$ cat config.mk
export PLATFORM = ihp-sg13g2
export DESIGN_NAME = seg_scan_decoder_flat
export DESIGN_NICKNAME = d
export VERILOG_FILES = /design/src/rtl/seg_scan_decoder_if.sv /design/src/rtl/seg_scan_decoder.sv /design/src/flat_wrapper.sv
export SDC_FILE = /design/constraint.sdc
export NUM_CORES = 1
export LEC_CHECK = 0
export BUFFER_PORTS_ARGS = -buffer_cell sg13g2_buf_2
export CORE_ASPECT_RATIO = 0.7
export CORE_MARGIN = 20
export CORE_UTILIZATION = 58
export CTS_CLUSTER_DIAMETER = 50
export DETAILED_ROUTE_END_ITERATION = 10
export GPL_TIMING_DRIVEN = 0
export PLACE_DENSITY = 0.83
export SETUP_SLACK_MARGIN = 0.2
export SYNTH_ARGS = -nofsm -noshare
export SYNTH_HDL_FRONTEND = slang
export SYNTH_SLANG_ARGS = --single-unit
$ cat constraint.sdc
create_clock -name clk -period 1.5 [get_ports clk]
set_input_delay 0.15 -clock clk [delete_from_list [all_inputs] [get_ports clk]]
set_output_delay 0.15 -clock clk [all_outputs]
set_load 0.005 [all_outputs]
$ cat src/rtl/seg_scan_decoder_if.sv
// Display-bus readback interface: the scanned segment/select lines going in,
// the reconstructed frame and fault pulses coming out.
interface seg_scan_decoder_if;
  logic [7:0]  seg;          // bit0=a .. bit6=g, bit7=dp
  logic [3:0]  an;           // one-hot digit select, an[0] = rightmost
  logic [15:0] digits;       // digits[4i+3:4i] = BCD of digit i
  logic [3:0]  dp;
  logic [3:0]  blank;
  logic        frame_valid;
  logic        code_err;
  logic        an_err;

  // Side that drives the display bus and consumes the decoded frame.
  modport master (
    output seg, an,
    input  digits, dp, blank, frame_valid, code_err, an_err
  );

  // The decoder itself.
  modport slave (
    input  seg, an,
    output digits, dp, blank, frame_valid, code_err, an_err
  );
endinterface

$ cat src/rtl/seg_scan_decoder.sv
// Reconstructs what a multiplexed 4-digit 7-segment display shows.
// A pattern (select + segments) must hold for SETTLE consecutive edges before
// it is captured into a per-digit shadow; once every digit has been captured
// the shadow is published as one frame.
module seg_scan_decoder #(
  parameter int SETTLE = 4   // legal range 1..15
) (
  input  logic              clk,
  input  logic              rst,
  seg_scan_decoder_if.slave bus
);

  // Counter value seen on the edge that completes a SETTLE-long stable run.
  localparam logic [3:0] LP_CAP_CNT = 4'(SETTLE - 1);

  // Stability tracker state
  logic [3:0]  r_prev_an;
  logic [7:0]  r_prev_seg;
  logic [3:0]  r_cnt;
  logic        r_captured;

  // Frame assembly / output state
  logic [3:0]  r_seen;
  logic [15:0] r_digits;
  logic [3:0]  r_dp;
  logic [3:0]  r_blank;
  logic        r_frame_valid;
  logic        r_code_err;
  logic        r_an_err;

  logic        w_same;
  logic        w_an_multi;
  logic        w_an_onehot;
  logic        w_prev_onehot;
  logic        w_capture;
  logic        w_glyph_digit;
  logic        w_glyph_blank;
  logic [3:0]  w_glyph_bcd;
  logic [3:0]  w_seen_next;
  logic [15:0] w_sh_val;
  logic [3:0]  w_sh_dp;
  logic [3:0]  w_sh_blank;

  assign w_same        = ({bus.an, bus.seg} == {r_prev_an, r_prev_seg});
  assign w_an_multi    = (bus.an & (bus.an - 4'd1)) != 4'd0;
  assign w_an_onehot   = (bus.an != 4'd0) && !w_an_multi;
  assign w_prev_onehot = (r_prev_an != 4'd0) &&
                         ((r_prev_an & (r_prev_an - 4'd1)) == 4'd0);

  // The captured pattern is the registered copy: it was on the bus for the
  // SETTLE edges that ended with the previous one. The one-hot check matters
  // for SETTLE=1, where a zero count also follows an idle or multi-hot bus.
  assign w_capture = w_prev_onehot && (r_cnt == LP_CAP_CNT) && !r_captured;

  // Track how long the current one-hot pattern has been stable; saturate.
  always_ff @(posedge clk) begin
    if (rst) begin
      r_prev_an  <= 4'd0;
      r_prev_seg <= 8'd0;
      r_cnt      <= 4'd0;
      r_captured <= 1'b0;
    end else begin
      r_prev_an  <= bus.an;
      r_prev_seg <= bus.seg;
      if (w_same && w_an_onehot) begin
        r_cnt <= (r_cnt == 4'd15) ? r_cnt : r_cnt + 4'd1;
      end else begin
        r_cnt <= 4'd0;
      end
      // A new pattern re-arms capture even if the old one fires this edge.
      if (!w_same) begin
        r_captured <= 1'b0;
      end else if (w_capture) begin
        r_captured <= 1'b1;
      end
    end
  end

  // Decode the captured segment pattern into BCD / blank / illegal.
  always_comb begin
    w_glyph_digit = 1'b1;
    w_glyph_blank = 1'b0;
    w_glyph_bcd   = 4'd0;
    case (r_prev_seg[6:0])
      7'h3F: w_glyph_bcd = 4'd0;
      7'h06: w_glyph_bcd = 4'd1;
      7'h5B: w_glyph_bcd = 4'd2;
      7'h4F: w_glyph_bcd = 4'd3;
      7'h66: w_glyph_bcd = 4'd4;
      7'h6D: w_glyph_bcd = 4'd5;
      7'h7D: w_glyph_bcd = 4'd6;
      7'h07: w_glyph_bcd = 4'd7;
      7'h7F: w_glyph_bcd = 4'd8;
      7'h6F: w_glyph_bcd = 4'd9;
      7'h00: begin
        w_glyph_digit = 1'b0;
        w_glyph_blank = 1'b1;
      end
      default: w_glyph_digit = 1'b0;
    endcase
  end

  // Per-digit shadow registers; blank and illegal glyphs keep the old value
  // so the published digits always hold the last real number shown.
  for (genvar gi = 0; gi < 4; gi++) begin : g_digit
    logic [3:0] r_val;
    logic       r_sh_dp;
    logic       r_sh_blank;
    logic       w_hit;

    assign w_hit = w_capture && r_prev_an[gi];

    // Update this digit's shadow on its own capture.
    always_ff @(posedge clk) begin
      if (rst) begin
        r_val      <= 4'd0;
        r_sh_dp    <= 1'b0;
        r_sh_blank <= 1'b0;
      end else if (w_hit) begin
        if (w_glyph_digit) begin
          r_val      <= w_glyph_bcd;
          r_sh_blank <= 1'b0;
          r_sh_dp    <= r_prev_seg[7];
        end else if (w_glyph_blank) begin
          r_sh_blank <= 1'b1;
          r_sh_dp    <= r_prev_seg[7];
        end else begin
          r_sh_blank <= 1'b0;
        end
      end
    end

    assign w_sh_val[4*gi +: 4] = r_val;
    assign w_sh_dp[gi]         = r_sh_dp;
    assign w_sh_blank[gi]      = r_sh_blank;
  end

  // Seen mask: a full mask is published and cleared; a capture on the same
  // edge already belongs to the next frame.
  always_comb begin
    w_seen_next = r_seen;
    if (r_seen == 4'hF) begin
      w_seen_next = 4'h0;
    end
    if (w_capture && (w_glyph_digit || w_glyph_blank)) begin
      w_seen_next = w_seen_next | r_prev_an;
    end
  end

  // Frame publication and registered fault pulses.
  always_ff @(posedge clk) begin
    if (rst) begin
      r_seen        <= 4'h0;
      r_digits      <= 16'h0000;
      r_dp          <= 4'h0;
      r_blank       <= 4'hF;
      r_frame_valid <= 1'b0;
      r_code_err    <= 1'b0;
      r_an_err      <= 1'b0;
    end else begin
      r_seen        <= w_seen_next;
      r_frame_valid <= (r_seen == 4'hF);
      if (r_seen == 4'hF) begin
        r_digits <= w_sh_val;
        r_dp     <= w_sh_dp;
        r_blank  <= w_sh_blank;
      end
      r_code_err <= w_capture && !w_glyph_digit && !w_glyph_blank;
      r_an_err   <= w_an_multi;
    end
  end

  assign bus.digits      = r_digits;
  assign bus.dp          = r_dp;
  assign bus.blank       = r_blank;
  assign bus.frame_valid = r_frame_valid;
  assign bus.code_err    = r_code_err;
  assign bus.an_err      = r_an_err;

endmodule

$ cat src/flat_wrapper.sv
// flat-port wrapper written by rule: the top's interface ports become plain ports
module seg_scan_decoder_flat 
#(
  parameter int SETTLE = 4                       
)
  (clk, rst, bus_seg, bus_an, bus_digits, bus_dp, bus_blank, bus_frame_valid, bus_code_err, bus_an_err);
  seg_scan_decoder_if bus_i ();
  input  logic clk;
  input  logic rst;
  input wire logic [$bits(bus_i.seg)-1:0] bus_seg;
  input wire logic [$bits(bus_i.an)-1:0] bus_an;
  output wire logic [$bits(bus_i.digits)-1:0] bus_digits;
  output wire logic [$bits(bus_i.dp)-1:0] bus_dp;
  output wire logic [$bits(bus_i.blank)-1:0] bus_blank;
  output wire logic [$bits(bus_i.frame_valid)-1:0] bus_frame_valid;
  output wire logic [$bits(bus_i.code_err)-1:0] bus_code_err;
  output wire logic [$bits(bus_i.an_err)-1:0] bus_an_err;
  assign bus_i.seg = bus_seg;
  assign bus_i.an = bus_an;
  assign bus_digits = bus_i.digits;
  assign bus_dp = bus_i.dp;
  assign bus_blank = bus_i.blank;
  assign bus_frame_valid = bus_i.frame_valid;
  assign bus_code_err = bus_i.code_err;
  assign bus_an_err = bus_i.an_err;
  seg_scan_decoder #(.SETTLE(SETTLE)) u_core (.clk(clk), .rst(rst), .bus(bus_i));
endmodule
# Word-level counts from Yosys, hierarchy flattened
# Cells that the tools add are included.
[op_classes]
eq_ne = 14
addsub = 3
bitwise = 5
reduce_logical = 34
mux = 9
[ops]
columns = ["cell", "count"]
rows = [
  ["$eq 7x7->1 const B", 7],
  ["$pmux 4 s9", 1],
  ["$reduce_and 2->1", 8],
  ["$eq 7x3->1 const B", 2],
  ["$eq 12x12->1", 1],
  ["$logic_and 1x1->1", 12],
  ["$reduce_bool 4->1", 3],
  ["$reduce_or 10->1", 1],
  ["$and 4x4->4", 2],
  ["$eq 4x4->1 const B", 2],
  ["$mux 4", 2],
  ["$sub 4x1->4 const B", 2],
  ["$eq 7x6->1 const B", 1],
  ["$logic_not 7->1", 1],
  ["$mux 1", 6],
  ["$add 4x1->4 const B", 1],
  ["$eq 4x2->1 const B", 1],
  ["$logic_not 1->1", 4],
  ["$logic_not 4->1", 1],
  ["$or 4x4->4", 1],
  ["$reduce_or 2->1", 2],
  ["$not 1->1", 2],
  ["$reduce_bool 2->1", 1],
  ["$logic_or 1x1->1", 1],
]
[word_totals]
inputBits = 14
ff_bits = 72
output_inout_bits = 27

# Depth between registers and ports, before layout
# Gate-level depths: netlist of the first run.
[depth]
depth_word = 8
ltp_mapped = 8
mapped_depth_nobuf = 6

# Least setup slack after synthesis of the first run
# No wires, ideal clock.
[synth_timing]
path_type = "flip-flop to flip-flop"
from = "register u_core.r_cnt[1]"
to = "register u_core.g_digit[2].r_sh_dp"
t_required_ns = 1.378
setup_ns = 0.122
t_arrival_ns = 1.105
path_stages_with_launch = 8
path_slack_ns = 0.273
path_cell_list = "dfrbpq_1 nand3b_1 or4_1 buf_4 or3_1 buf_4 nor3_1 mux2_1"
[synth_via]
elab_chain_cells = 5
[synth_lines]
columns = ["item", "line_no", "source"]
rows = [
  ["from (decl)", "seg_scan_decoder.sv:19", "logic [3:0] r_cnt;"],
  ["from (signal assigned)", "seg_scan_decoder.sv:66", "r_cnt <= (r_cnt == 4'd15) ? r_cnt : r_cnt + 4'd1;"],
  ["$eq 4x2->1", "seg_scan_decoder.sv:53", "assign w_capture = w_prev_onehot && (r_cnt == LP_CAP_CNT) && !r_captured;"],
  ["$logic_and 1x1->1 (2 in a row)", "seg_scan_decoder.sv:53", ""],
  ["$logic_and 1x1->1", "seg_scan_decoder.sv:111", "assign w_hit = w_capture && r_prev_an[gi];"],
  ["$reduce_and 2->1 (no line)", "n/a", ""],
  ["to (signal assigned)", "seg_scan_decoder.sv:123", "r_sh_dp <= r_prev_seg[7];"],
  ["to (signal assigned)", "seg_scan_decoder.sv:126", "r_sh_dp <= r_prev_seg[7];"],
  ["to (decl)", "seg_scan_decoder.sv:107", "logic r_sh_dp;"],
]
# No other way between the ends.
# A chain may end at the register's enable or synchronous reset.

# Worst setup path after layout of the first run
[layout_timing]
from = "register u_core.r_prev_seg[6]"
to = "register u_core.g_digit[3].r_val[0]"
[layout_via]
elab_chain_cells = 4
elab_cells_between_ends = 14
cone_classes = "eq/ne: 10; mux: 2; reduce/logical: 2"
[layout_lines]
columns = ["item", "line_no", "source"]
rows = [
  ["from (decl)", "seg_scan_decoder.sv:18", "logic [7:0] r_prev_seg;"],
  ["from (signal assigned)", "seg_scan_decoder.sv:64", "r_prev_seg <= bus.seg;"],
  ["$eq 7x6->1 (tied with other cells)", "seg_scan_decoder.sv:84", "case (r_prev_seg[6:0])"],
  ["$reduce_or 10->1 (no line)", "n/a", ""],
  ["$mux 1", "seg_scan_decoder.sv:84", ""],
  ["$reduce_and 2->1 (no line)", "n/a", ""],
  ["to (signal assigned)", "seg_scan_decoder.sv:121", "r_val <= w_glyph_bcd;"],
  ["to (decl)", "seg_scan_decoder.sv:106", "logic [3:0] r_val;"],
]
# Parallel ways exist; a longest one is shown, timed or not.

==> impl_results.md, run 1 <==
- Status: finished with violations
- Failing checks: max-fanout violations
- Final cell count without fillers: 571
- Crit Path Class: flip-flop to flip-flop
- Most frequent cell after synthesis: dfrbpq_1
- Vias per cell: about 5.6
- Measured slew at the worst slew-check pin: about 270 ps
- GR Overflow Total: 0
- PwrDens: 487 nW/um^2
- Number of buffers and inverters on the critical path: 4
- Max incr delay on CP: between 150 and 200 ps
- H-tree depth: 4
- Die Y: 128 um
- Critical-path top delay cell: dfrbpq_1
- Metal4 GRT Util: 0%
- RR Endpoint: u_core.g_digit[3].r_val[0]$_SDFFE_PP0P_
- Total routed wirelength: 13,400 um
- HPWL after detailed placement: between 9000 and 10,000 um
- Hold Slack: 25.6 ps
- Final ANT Viol Nets: 0
- Combinational share of power: 5.5%
- Initial antenna violation count: 0
- Residual DRC: 0
- DIE AREA: 21,200 um^2
- Pleak: 179 nW
- Top post-synthesis cells by count: dfrbpq_1, nand2_1, a21oi_1
- Well Taps: 0
- I/O pin cnt: 41
- Largest delay share family, worst path: compound AO/OA/AOI/OAI gates
- Metal3 wire length: 5770 um
- Wire length on Metal2: around 7000 um
- Fmax: between 0.7 and 0.8 GHz
- RSZ-0062 raised after global routing: yes
- Crit path max fanout: 8
- Number of max-cap violations: 0
- Clock buffer depth: 2
- Post-Syn Area: 6400 um^2
- Syn. warnings: 1
- Final setup viols: 0
- 1st-iter DRT viols: 168
- Clock transition at path regs: 30 ps
- Switch share: 15.9%
- Slew Limit Fails: 0
- Starting Density: 61.5%
- Dpl cells: just over 500
- Drt wl/cell: 23.5 um
- Primary FF master, synth: dfrbpq_1
- Total CTS buffers: 17
- Final #Nets: 579
- Hold Vio Cnt, Final: 0
- Core Box Area: 10,400 um^2
- Area grow syn2layout: 34.6%
- Min-delay worst type: input pin to flip-flop
- GR peak layer: Metal2
- Metal2 Use GR: 20.9%
- Seq pwr share: 62.4%
- Worst path cell trace: buf_4, buf_8, and2_1, a22oi_1, a21o_1, a21o_1, buf_8, buf_16, nor2_2, mux2_1
- Sequential area share after synthesis: between 50% and 60%
- Skew final: around 3.3 ps
- Vias: ~3,200
- First-pass GRT wire length: 19,700 um
- CP arrival: 1590 ps
- Vias in the first global route: 3,122
- Clk pwr share: 32.2%
- Total power: between 0.004 and 0.005 W
- Router iterations before antenna repair: 5
- WP data required: 1720 ps
- Synth area leaders: dfrbpq_1, nand2_1, a21oi_1
- Critical path origin: u_core.r_prev_seg[6]$_SDFF_PP0_
- CTS tree: done
- Slew HR: ~89%
- Nature of the critical path endpoint: flip-flop
- Path depth of the worst reg2reg path: 10
- Startpoint Class: flip-flop
- GRT Util Overall: under 10%
- Chip width: approximately 170 um
- Avg Cell Area, Syn: 17.1 um^2
- Reg-to-reg startpoint: u_core.r_prev_seg[6]$_SDFF_PP0_
- GPL Wtd Cong: between 0.4 and 0.5
- Clock Latency Late Sink: 330 ps
- GRT Metal3 Usage: 13.3%
- IO Port Bufs: 40
- Cell Rows: 22
- Critical path depth: 10
- Worst Setup EP: u_core.g_digit[3].r_val[0]$_SDFFE_PP0P_
- Worst VDD drop: roughly 11,000 uV
- Tcrit/Tclk final: just over 90%
- Wire length on Metal4: 656 um
- Post-synth top area share: 55.1%
- Clock sink total: 72
- Clock root buffer: buf_4
- Fillers: between 300 and 400
- Int Pwr: about 0.0035 W
- Yosys reg bits: 72
- Largest net degree at the start of global routing: 17
- Netlist cell types: 31
- Diode count: 0
- Max-fanout violation count: 1
- Sw Pwr: 0.000669 W
- Worst reg2reg setup slack: between 100 and 150 ps
- Largest area contributor in the netlist: dfrbpq_1
- Gate Count Post-Synth: ~370
- Ratio of cells with drive above 1 in the final layout: between 10% and 20%
- Min Tclk post-route: ~1400 ps
==> metal layers <==
layer   vias to the layer above  share of wire [%]
Metal3                      137                 43
Metal4                        0                4.9
Metal5                        -                  0
Metal1                     1640                  -
Metal2                     1430                 52
==> logic make-up (layout without fill, tap and decap cells) <==
family          count (synthesis)  count (layout)  synth area share (%)
other cells                     1              72                 0.113
xor+xnor                       14              14                  3.17
flops                          72              72                  55.1
compound gates                 72              72                  10.8
mux                            10              10                  2.83
simple gates                  175             175                  23.4
buf+inv                        30             156                  4.53
==> how the worst min path moves through the flow <==
| stage | from | to | slack (ps) | depth (start not counted) |
|---|---|---|---|---|
| 2_1_floorplan | bus_an[0] | u_core.r_prev_an[0]$_SDFF_PP0_ | 240 | 1 |
| 3_3_place_gp | u_core.g_digit[2].r_val[0]$_SDFFE_PP0P_ | u_core.bus.digits[8]$_SDFFE_PP0P_ | 290 | 2 |
| 3_5_place_dp | u_core.g_digit[1].r_val[1]$_SDFFE_PP0P_ | u_core.bus.digits[5]$_SDFFE_PP0P_ | 280 | 2 |
| 4_1_cts | bus_an[1] | u_core.r_prev_an[1]$_SDFF_PP0_ | 0.3 | 2 |
| 5_1_grt | bus_an[0] | u_core.r_prev_an[0]$_SDFF_PP0_ | 6 | 2 |
| 6_report | bus_an[0] | u_core.r_prev_an[0]$_SDFF_PP0_ | 30 | 2 |
==> power groups by stage <==
stage	Sequential (W)	Clock [W]	Combinational, W
floorplan	0.00263	0	0.000111
global placement	0.00264	0	0.000150
detailed placement	0.00264	0	0.000163
CTS	0.00261	0.00136	0.000192
global route	0.00261	0.00144	0.000247
finish	0.00261	0.00135	0.000230
==> final cells by class <==
cell class / instances / area, um^2 / area share [%]
flip-flops and latches: 72 / 3540 / 41.1
multi-input cells: 271 / 2690 / 31.2
repair buffers: 101 / 1100 / 12.8
tie cells: 72 / 523 / 6.06
clock buffers: 17 / 392 / 4.55
plain buffers: 22 / 283 / 3.28
inverters: 8 / 45.4 / 0.526
clock inverters: 8 / 43.5 / 0.505
==> registers in the layout, indices dropped and copies added, names as in the netlist <==
name                       count
u_core.bus.code_err            1
u_core.r_prev_seg              8
u_core.bus.frame_valid         1
u_core.bus.digits             16
u_core.r_prev_an               4
u_core.r_seen                  4
u_core.g_digit.r_val          16
u_core.r_cnt                   4
u_core.g_digit.r_sh_blank      4
u_core.g_digit.r_sh_dp         4
u_core.bus.blank               4
u_core.r_captured              1
u_core.bus.dp                  4
u_core.bus.an_err              1
==> layout by cell type, fill, tap and decap left out, types with 8 or more instances in the layout <==
master          n
a21oi_1        36
buf_1          50
buf_2          44
buf_8          29
dfrbpq_1       64
dfrbpq_2        8
dlygate4sd3_1  11
inv_1          15
mux2_1         10
nand2_1        68
nand3_1        13
nor2_1         15
nor2b_1        30
o21ai_1        20
tiehi          72
xnor2_1         8
==> metrics by stage <==
step	setup WS, ps	instance area (um^2)	setup TNS, ps	util (%)
2_1_floorplan	273	6920	0	-
4_1_cts	178	8200	0	78.7
6_report	129	8620	0	82.7
3_3_place_gp	117	7280	0	69.9
3_5_place_dp	-218	7410	-1180	71.1
5_1_grt	57.4	8620	0	82.7
==> repair_timing <==
item	in CTS	in global routing
pin swaps	11	28
endpoints found under the setup margin	30	34
gates resized for setup	26	31
setup buffers	10	22
gates cloned	0	0
hold buffers	9	2
endpoints found under the hold margin	9	2
Power figures use the tool's default switching activity.
==> run 2, diff against run 1 <==
--- a/config.mk
+++ b/config.mk
@@ -6,7 +6,7 @@
 export NUM_CORES = 1
 export LEC_CHECK = 0
 export BUFFER_PORTS_ARGS = -buffer_cell sg13g2_buf_2
-export CORE_ASPECT_RATIO = 0.7
+export CORE_ASPECT_RATIO = 0.75
 export CORE_MARGIN = 20
 export CORE_UTILIZATION = 58
 export CTS_CLUSTER_DIAMETER = 50
==> impl_results.md, run 2 (synthesized netlist as in run 1, its figures left out) <==
- Number of max-cap violations: 0 (unchanged)
- Clock buffer depth: 2 (unchanged)
- Skew final: 10.5 ps (+7.23 ps)
- Tcrit/Tclk final: 93.1% (+1.7 points)
- Clock Latency Late Sink: 350 ps (+20 ps)
- Int Pwr: 0.00353 W (about the same)
- Setup tns final: 0 ps (unchanged)
- Path depth of the worst reg2reg path: 10 (unchanged)
- Slew HR: 86.5% (-2.9 points)
- CP arrival: 1610 ps (+20 ps)
- Seq pwr share: 62.1% (-0.3 points)
- Crit path max fanout: 8 (unchanged)
- Cell Rows: 23 (+4.5%)
- Final #Nets: 582 (+0.52%)
- Measured slew at the worst slew-check pin: 338 ps (+72.2 ps)
- Worst reg2reg setup slack: 100 ps (-20 ps)
- Clock sink total: 72 (unchanged)
- Pleak: 184 nW (+2.6%)
- Hold Slack: 83.8 ps (+58.2 ps)
- Slew Limit Fails: 0 (unchanged)
- Crit Path Class: flip-flop to flip-flop
- Total CTS buffers: 17 (unchanged)
- GPL Wtd Cong: 0.473 (-4.5%)
- First-pass GRT wire length: 20,900 um (+5.6%)
- Final setup margin: 104 ps (-24.9 ps)
- PwrDens: 489 nW/um^2 (+0.43%)
- Min Tclk post-route: 1400 ps (+24.9 ps)
- Combinational share of power: 5.7% (+0.2 points)
- Worst VDD drop: 6430 uV (-42%)
- Placed Instance Area: 7410 um^2 (unchanged)
- Sw Pwr: 0.000681 W (+1.9%)
- Worst Hold End: u_core.r_cnt[0]$_SDFFE_PP0N_
- Final setup viols: 0 (unchanged)
- Startpoint Class: flip-flop
- Hold Path Origin: rst
- RSZ-0062 raised after global routing: yes
- Area grow syn2layout: 34.5% (about the same)
- Ratio of cells with drive above 1 in the final layout: 18.8% (-0.45 points)
- Switch share: 16.2% (+0.24 points)
- 1st-iter DRT viols: 319 (+90%)
- Most frequent cells in the layout: tiehi, nand2_1, dfrbpq_1
- Max-fanout violation count: 1 (unchanged)
- RR Endpoint: u_core.g_digit[3].r_val[2]$_SDFFE_PP0P_
- Status: finished with violations
- WP data required: 1710 ps (about the same)
- Hold Vio Cnt, Final: 0 (unchanged)
- GRT Util Overall: 8.78% (+0.45 points)
- Dpl cells: 503 (unchanged)
- HPWL after detailed placement: 9570 um (+1.7%)
- Chip width: 161 um (-2.6%)
- Fmax: 0.716 GHz (-1.8%)
- CTS tree: done
- Well Taps: 0 (unchanged)
- Core Box Area: 10,500 um^2 (+0.94%)
- Initial antenna violation count: 0 (unchanged)
- H-tree depth: 4 (unchanged)
- Clock root buffer: buf_4
- Final ANT Viol Nets: 0 (unchanged)
- Fin area: 8610 um^2 (about the same)
- Vias per cell: 5.91 (+5.2%)
- Starting Density: 60.9% (-0.57 points)
- Residual DRC: 0 (unchanged)
- Router iterations before antenna repair: 5 (unchanged)
- Clock transition at path regs: 30 ps (about the same)
- Reg-to-reg startpoint: u_core.r_prev_seg[6]$_SDFF_PP0_
- Most common cell after layout, fill and taps aside: tiehi
- Drt wl/cell: 25.8 um (+9.7%)
- Vias in the first global route: 3,146 (+0.77%)
- Min-delay worst type: input pin to flip-flop
- Dpl ws: -240 ps (-22.1 ps)
- DIE AREA: 21,100 um^2 (-0.22%)
- Die Y: 131 um (+2.4%)
- Vias: 3,391 (+5.7%)
- I/O pin cnt: 41 (unchanged)
- Largest net degree at the start of global routing: 17 (unchanged)
- Failing checks: max-fanout violations
- Diode count: 0 (unchanged)
- IO Port Bufs: 40 (unchanged)
- Final cell count without fillers: 574 (+0.53%)
- GR Overflow Total: 0 (unchanged)
- Total routed wirelength: 14,800 um (+10%)
- Cell depth of the worst min-delay path: 4 (+2)
- Clk pwr share: 32.2% (about the same)
- Nature of the critical path endpoint: flip-flop
-- run 2: cell types whose count changed in the layout (fill, tap and decap cells not counted), sizes merged --
cell / change
buf: +2
dlygate4sd2: +2
dlygate4sd3: -1
-- run 2: what timing repair did --
item / CTS / global route
setup buffers: 23 / 11
pin swaps: 15 / 20
endpoints found under the hold margin: 12 / 0
hold buffers: 12 / 0
setup endpoints to repair: 29 / 32
gates resized for setup: 35 / 20
-- run 2: critical path, stage by stage (launching register included) --
cell and delay, ps:
dfrbpq_1 180, buf_4 100, buf_16 80, and2_1 110, a22oi_1 100, a21o_1 160
a21o_1 160, buf_8 90, buf_16 80, o21ai_1 120, o21ai_1 90
-- run 2: area by class of cell --
| type | instances | area (um^2) |
|---|---|---|
| Sequential cell | 72 | 3540 |
| Multi-Input combinational cell | 271 | 2700 |
| Fill cell | 389 | 1910 |
| Timing Repair Buffer | 104 | 1080 |
| Tie cell | 72 | 523 |
| Clock buffer | 17 | 392 |
| Buffer | 22 | 288 |
| Clock inverter | 8 | 43.5 |
| Inverter | 8 | 43.5 |
-- run 2: power by group through the flow --
stage,combinational (W),sequential (W),clock (W)
floorplan,0.000111,0.00263,0
detailed placement,0.000164,0.00264,0
finish,0.000239,0.00261,0.00136
CTS,0.000212,0.00261,0.00137
global route,0.000257,0.00261,0.00145
global placement,0.000150,0.00264,0
-- run 2: worst max-delay path by stage --
stage	start	to	slack (ps)	depth (start not counted)
final	u_core.r_prev_seg[6]$_SDFF_PP0_	u_core.g_digit[3].r_val[2]$_SDFFE_PP0P_	100	10
after global routing	u_core.r_prev_seg[6]$_SDFF_PP0_	u_core.g_digit[2].r_val[0]$_SDFFE_PP0P_	50	9
after global placement	u_core.r_cnt[1]$_SDFFE_PP0N_	u_core.g_digit[0].r_val[0]$_SDFFE_PP0P_	140	7
after CTS	u_core.r_prev_seg[2]$_SDFF_PP0_	u_core.g_digit[3].r_val[0]$_SDFFE_PP0P_	160	10
after detailed placement	u_core.r_prev_seg[2]$_SDFF_PP0_	u_core.g_digit[3].r_val[0]$_SDFFE_PP0P_	-240	10
after floorplan	u_core.r_cnt[1]$_SDFFE_PP0N_	u_core.g_digit[2].r_sh_dp$_SDFFE_PP0P_	270	7
-- run 2: routing by layer --
layer,GRT usage (%),routed length (um)
Metal5,0,66
Metal4,0.236,1140
Metal3,13.1,6090
Metal2,23.0,7510
-- run 2: per-stage QoR --
step	power [W]	util, %
floorplan	0.00274	-
global placement	0.00279	69.2
detailed placement	0.00280	70.5
CTS	0.00419	80.1
global route	0.00432	81.9
finish	0.00421	81.9
==> run 3, diff against run 2 <==
==> constraint.sdc (replaced) <==
create_clock -name clk -period 1.5 [get_ports clk]
set_input_delay 0.075 -clock clk [delete_from_list [all_inputs] [get_ports clk]]
set_output_delay 0.075 -clock clk [all_outputs]
set_load 0.005 [all_outputs]
==> impl_results.md, run 3 (synthesized netlist as in run 1, its figures left out) <==
- Combinational share of power: 5.6% (about the same)
- Vias in the first global route: 3,156 (+0.32%)
- 1st-iter DRT viols: 329 (+3.1%)
- Chip width: 161 um (unchanged)
- Pleak: 185 nW (+0.37%)
- Worst VDD drop: 10,800 uV (+67%)
- I/O pin cnt: 41 (unchanged)
- PwrDens: 488 nW/um^2 (about the same)
- Largest net degree at the start of global routing: 17 (unchanged)
- Reg-to-reg startpoint: u_core.r_prev_seg[6]$_SDFF_PP0_
- Residual DRC: 0 (unchanged)
- Most common cell after layout, fill and taps aside: tiehi
- Number of max-cap violations: 0 (unchanged)
- Sw Pwr: 0.000673 W (-1.2%)
- WP data required: 1720 ps (about the same)
- Tcrit/Tclk final: 93.1% (about the same)
- Crit path max fanout: 8 (unchanged)
- Well Taps: 0 (unchanged)
- Vias per cell: 5.62 (-4.9%)
- Ratio of cells with drive above 1 in the final layout: 18.5% (-0.28 points)
- Fin util: 81.8% (-0.086 points)
- Initial antenna violation count: 0 (unchanged)
- HPWL after detailed placement: 9570 um (unchanged)
- Clock transition at path regs: 30 ps (about the same)
- Drt wl/cell: 24.8 um (-3.8%)
- GPL Wtd Cong: 0.473 (unchanged)
- Int Pwr: 0.00353 W (about the same)
- Area of the multi-input gates: 2700 um^2 (-0.20%)
- Starting Density: 60.9% (unchanged)
- H-tree depth: 4 (unchanged)
- Clock buffer depth: 2 (unchanged)
- Setup tns final: 0 ps (unchanged)
- Measured slew at the worst slew-check pin: 364 ps (+26.6 ps)
- Hold Vio Cnt, Final: 0 (unchanged)
- Most frequent cells in the layout: tiehi, nand2_1, dfrbpq_1
- Cell Rows: 23 (unchanged)
- Dpl cells: 503 (unchanged)
- Cell depth of the worst min-delay path: 3 (-1)
- GR Overflow Total: 0 (unchanged)
- Hold Path Origin: bus_seg[3]
- Startpoint Class: flip-flop
- Worst reg2reg setup slack: 100 ps (about the same)
- RSZ-0062 raised after global routing: yes
- Status: finished with violations
- Wire length on Metal4: 894 um (-21%)
- Hold Slack: 274 ps (+190 ps)
- Clock sink total: 72 (unchanged)
- Min-delay worst type: input pin to flip-flop
- FF+latch area: 3540 um^2 (unchanged)
- Total routed wirelength: 14,200 um (-4.1%)
- Total CTS buffers: 17 (unchanged)
- DIE AREA: 21,100 um^2 (unchanged)
- Clock Latency Late Sink: 340 ps (about the same)
- RR Endpoint: u_core.g_digit[3].r_val[0]$_SDFFE_PP0P_
- CP arrival: 1620 ps (about the same)
- Seq pwr share: 62.2% (about the same)
- Worst Hold End: u_core.r_prev_seg[3]$_SDFF_PP0_
- Vias: 3,212 (-5.3%)
- Wire length on Metal2: 7270 um (-3.1%)
- Die Y: 131 um (unchanged)
- CTS tree: done
- Max-fanout violation count: 1 (unchanged)
- Fmax: 0.716 GHz (about the same)
- Failing checks: max-fanout violations
- Final cell count without fillers: 572 (-0.35%)
- Final #Nets: 580 (-0.34%)
- Path depth of the worst reg2reg path: 10 (unchanged)
- Metal3 wire length: 6010 um (-1.3%)
- Clock root buffer: buf_4
- Slew Limit Fails: 0 (unchanged)
- First-pass GRT wire length: 20,900 um (unchanged)
- Area grow syn2layout: 34.3%
- IO Port Bufs: 40 (unchanged)
- Fillers: 390 (+0.26%)
- GRT Util Overall: 8.78% (-0.0093 points)
- Min Tclk post-route: 1400 ps (+0.739 ps)
- Crit Path Class: flip-flop to flip-flop
- Slew HR: 85.5% (-1.1 points)
- Diode count: 0 (unchanged)
- Final setup viols: 0 (unchanged)
- Nature of the critical path endpoint: flip-flop
- Router iterations before antenna repair: 5 (unchanged)
- Core Box Area: 10,500 um^2 (unchanged)
- Clk pwr share: 32.1% (about the same)
- Final ANT Viol Nets: 0 (unchanged)
- Skew final: 8.30 ps (-2.21 ps)
- Total power: 0.00420 W (-0.19%)
- Switch share: 16.0% (-0.17 points)
run 3: changes by cell type in the layout (fill, tap and decap cells not counted):
cell / before / now
buf_2: 44 / 43
dlygate4sd2_1: 2 / 0
buf_1: 56 / 54
dlygate4sd3_1: 10 / 13
a21oi_2: 4 / 3
a21oi_1: 35 / 36
run 3: timing repair:
action,in CTS,in global routing
setup buffers,23,8
setup endpoints to repair,29,32
gates resized for setup,35,17
endpoints found under the hold margin,16,0
hold buffers,13,0
pin swaps,15,19
run 3: power by group through the flow:
stage / Sequential, W / Combinational (W) / Clock [W]
finish: 0.00261 / 0.000237 / 0.00135
global placement: 0.00264 / 0.000150 / 0
global route: 0.00261 / 0.000254 / 0.00145
CTS: 0.00261 / 0.000214 / 0.00137
detailed placement: 0.00264 / 0.000164 / 0
floorplan: 0.00263 / 0.000111 / 0
run 3: worst max-delay path by stage:
stage	from	end	slack, ps	cells after the start
after floorplan	u_core.r_cnt[1]$_SDFFE_PP0N_	u_core.g_digit[2].r_sh_dp$_SDFFE_PP0P_	270	7
after global placement	u_core.r_cnt[1]$_SDFFE_PP0N_	u_core.g_digit[0].r_val[0]$_SDFFE_PP0P_	140	7
after detailed placement	u_core.r_prev_seg[2]$_SDFF_PP0_	u_core.g_digit[3].r_val[0]$_SDFFE_PP0P_	-240	10
after CTS	u_core.r_prev_seg[2]$_SDFF_PP0_	u_core.g_digit[3].r_val[0]$_SDFFE_PP0P_	160	10
after global routing	u_core.r_prev_seg[2]$_SDFF_PP0_	u_core.g_digit[3].r_val[1]$_SDFFE_PP0P_	70	11
final	u_core.r_prev_seg[6]$_SDFF_PP0_	u_core.g_digit[3].r_val[0]$_SDFFE_PP0P_	100	10
run 3: area by class of cell:
class                      instances  area share, %
sequential                        72           41.2
multi-input combinational        271           31.3
timing repair buffer             102           12.5
tie                               72           6.07
clock buffer                      17           4.56
buffer                            22           3.35
clock inverter                     8          0.506
inverter                           8          0.506
run 3: metal layers:
metal,vias to the layer above,track usage [%],part of all wire [%]
Metal5,-,0,0.099
Metal4,3,0.236,6.3
Metal3,139,13.1,42
Metal2,1420,23.0,51
Metal1,1650,-,-
run 3: per-stage QoR:
stage          setup slack [ps]  cell area [um^2]
4_1_cts                     156              8440
6_report                    103              8600
2_1_floorplan               273              6920
3_3_place_gp                138              7280
3_5_place_dp               -240              7410
5_1_grt                    72.7              8600
run 3: critical path, stage by stage (launching register included):
cell and delay [ps]:
dfrbpq_1 180, buf_4 100, buf_16 80, and2_1 110, a22oi_1 110, a21o_1 160, a21o_1 170, buf_8 100
buf_16 70, nor2_2 50, mux2_1 160
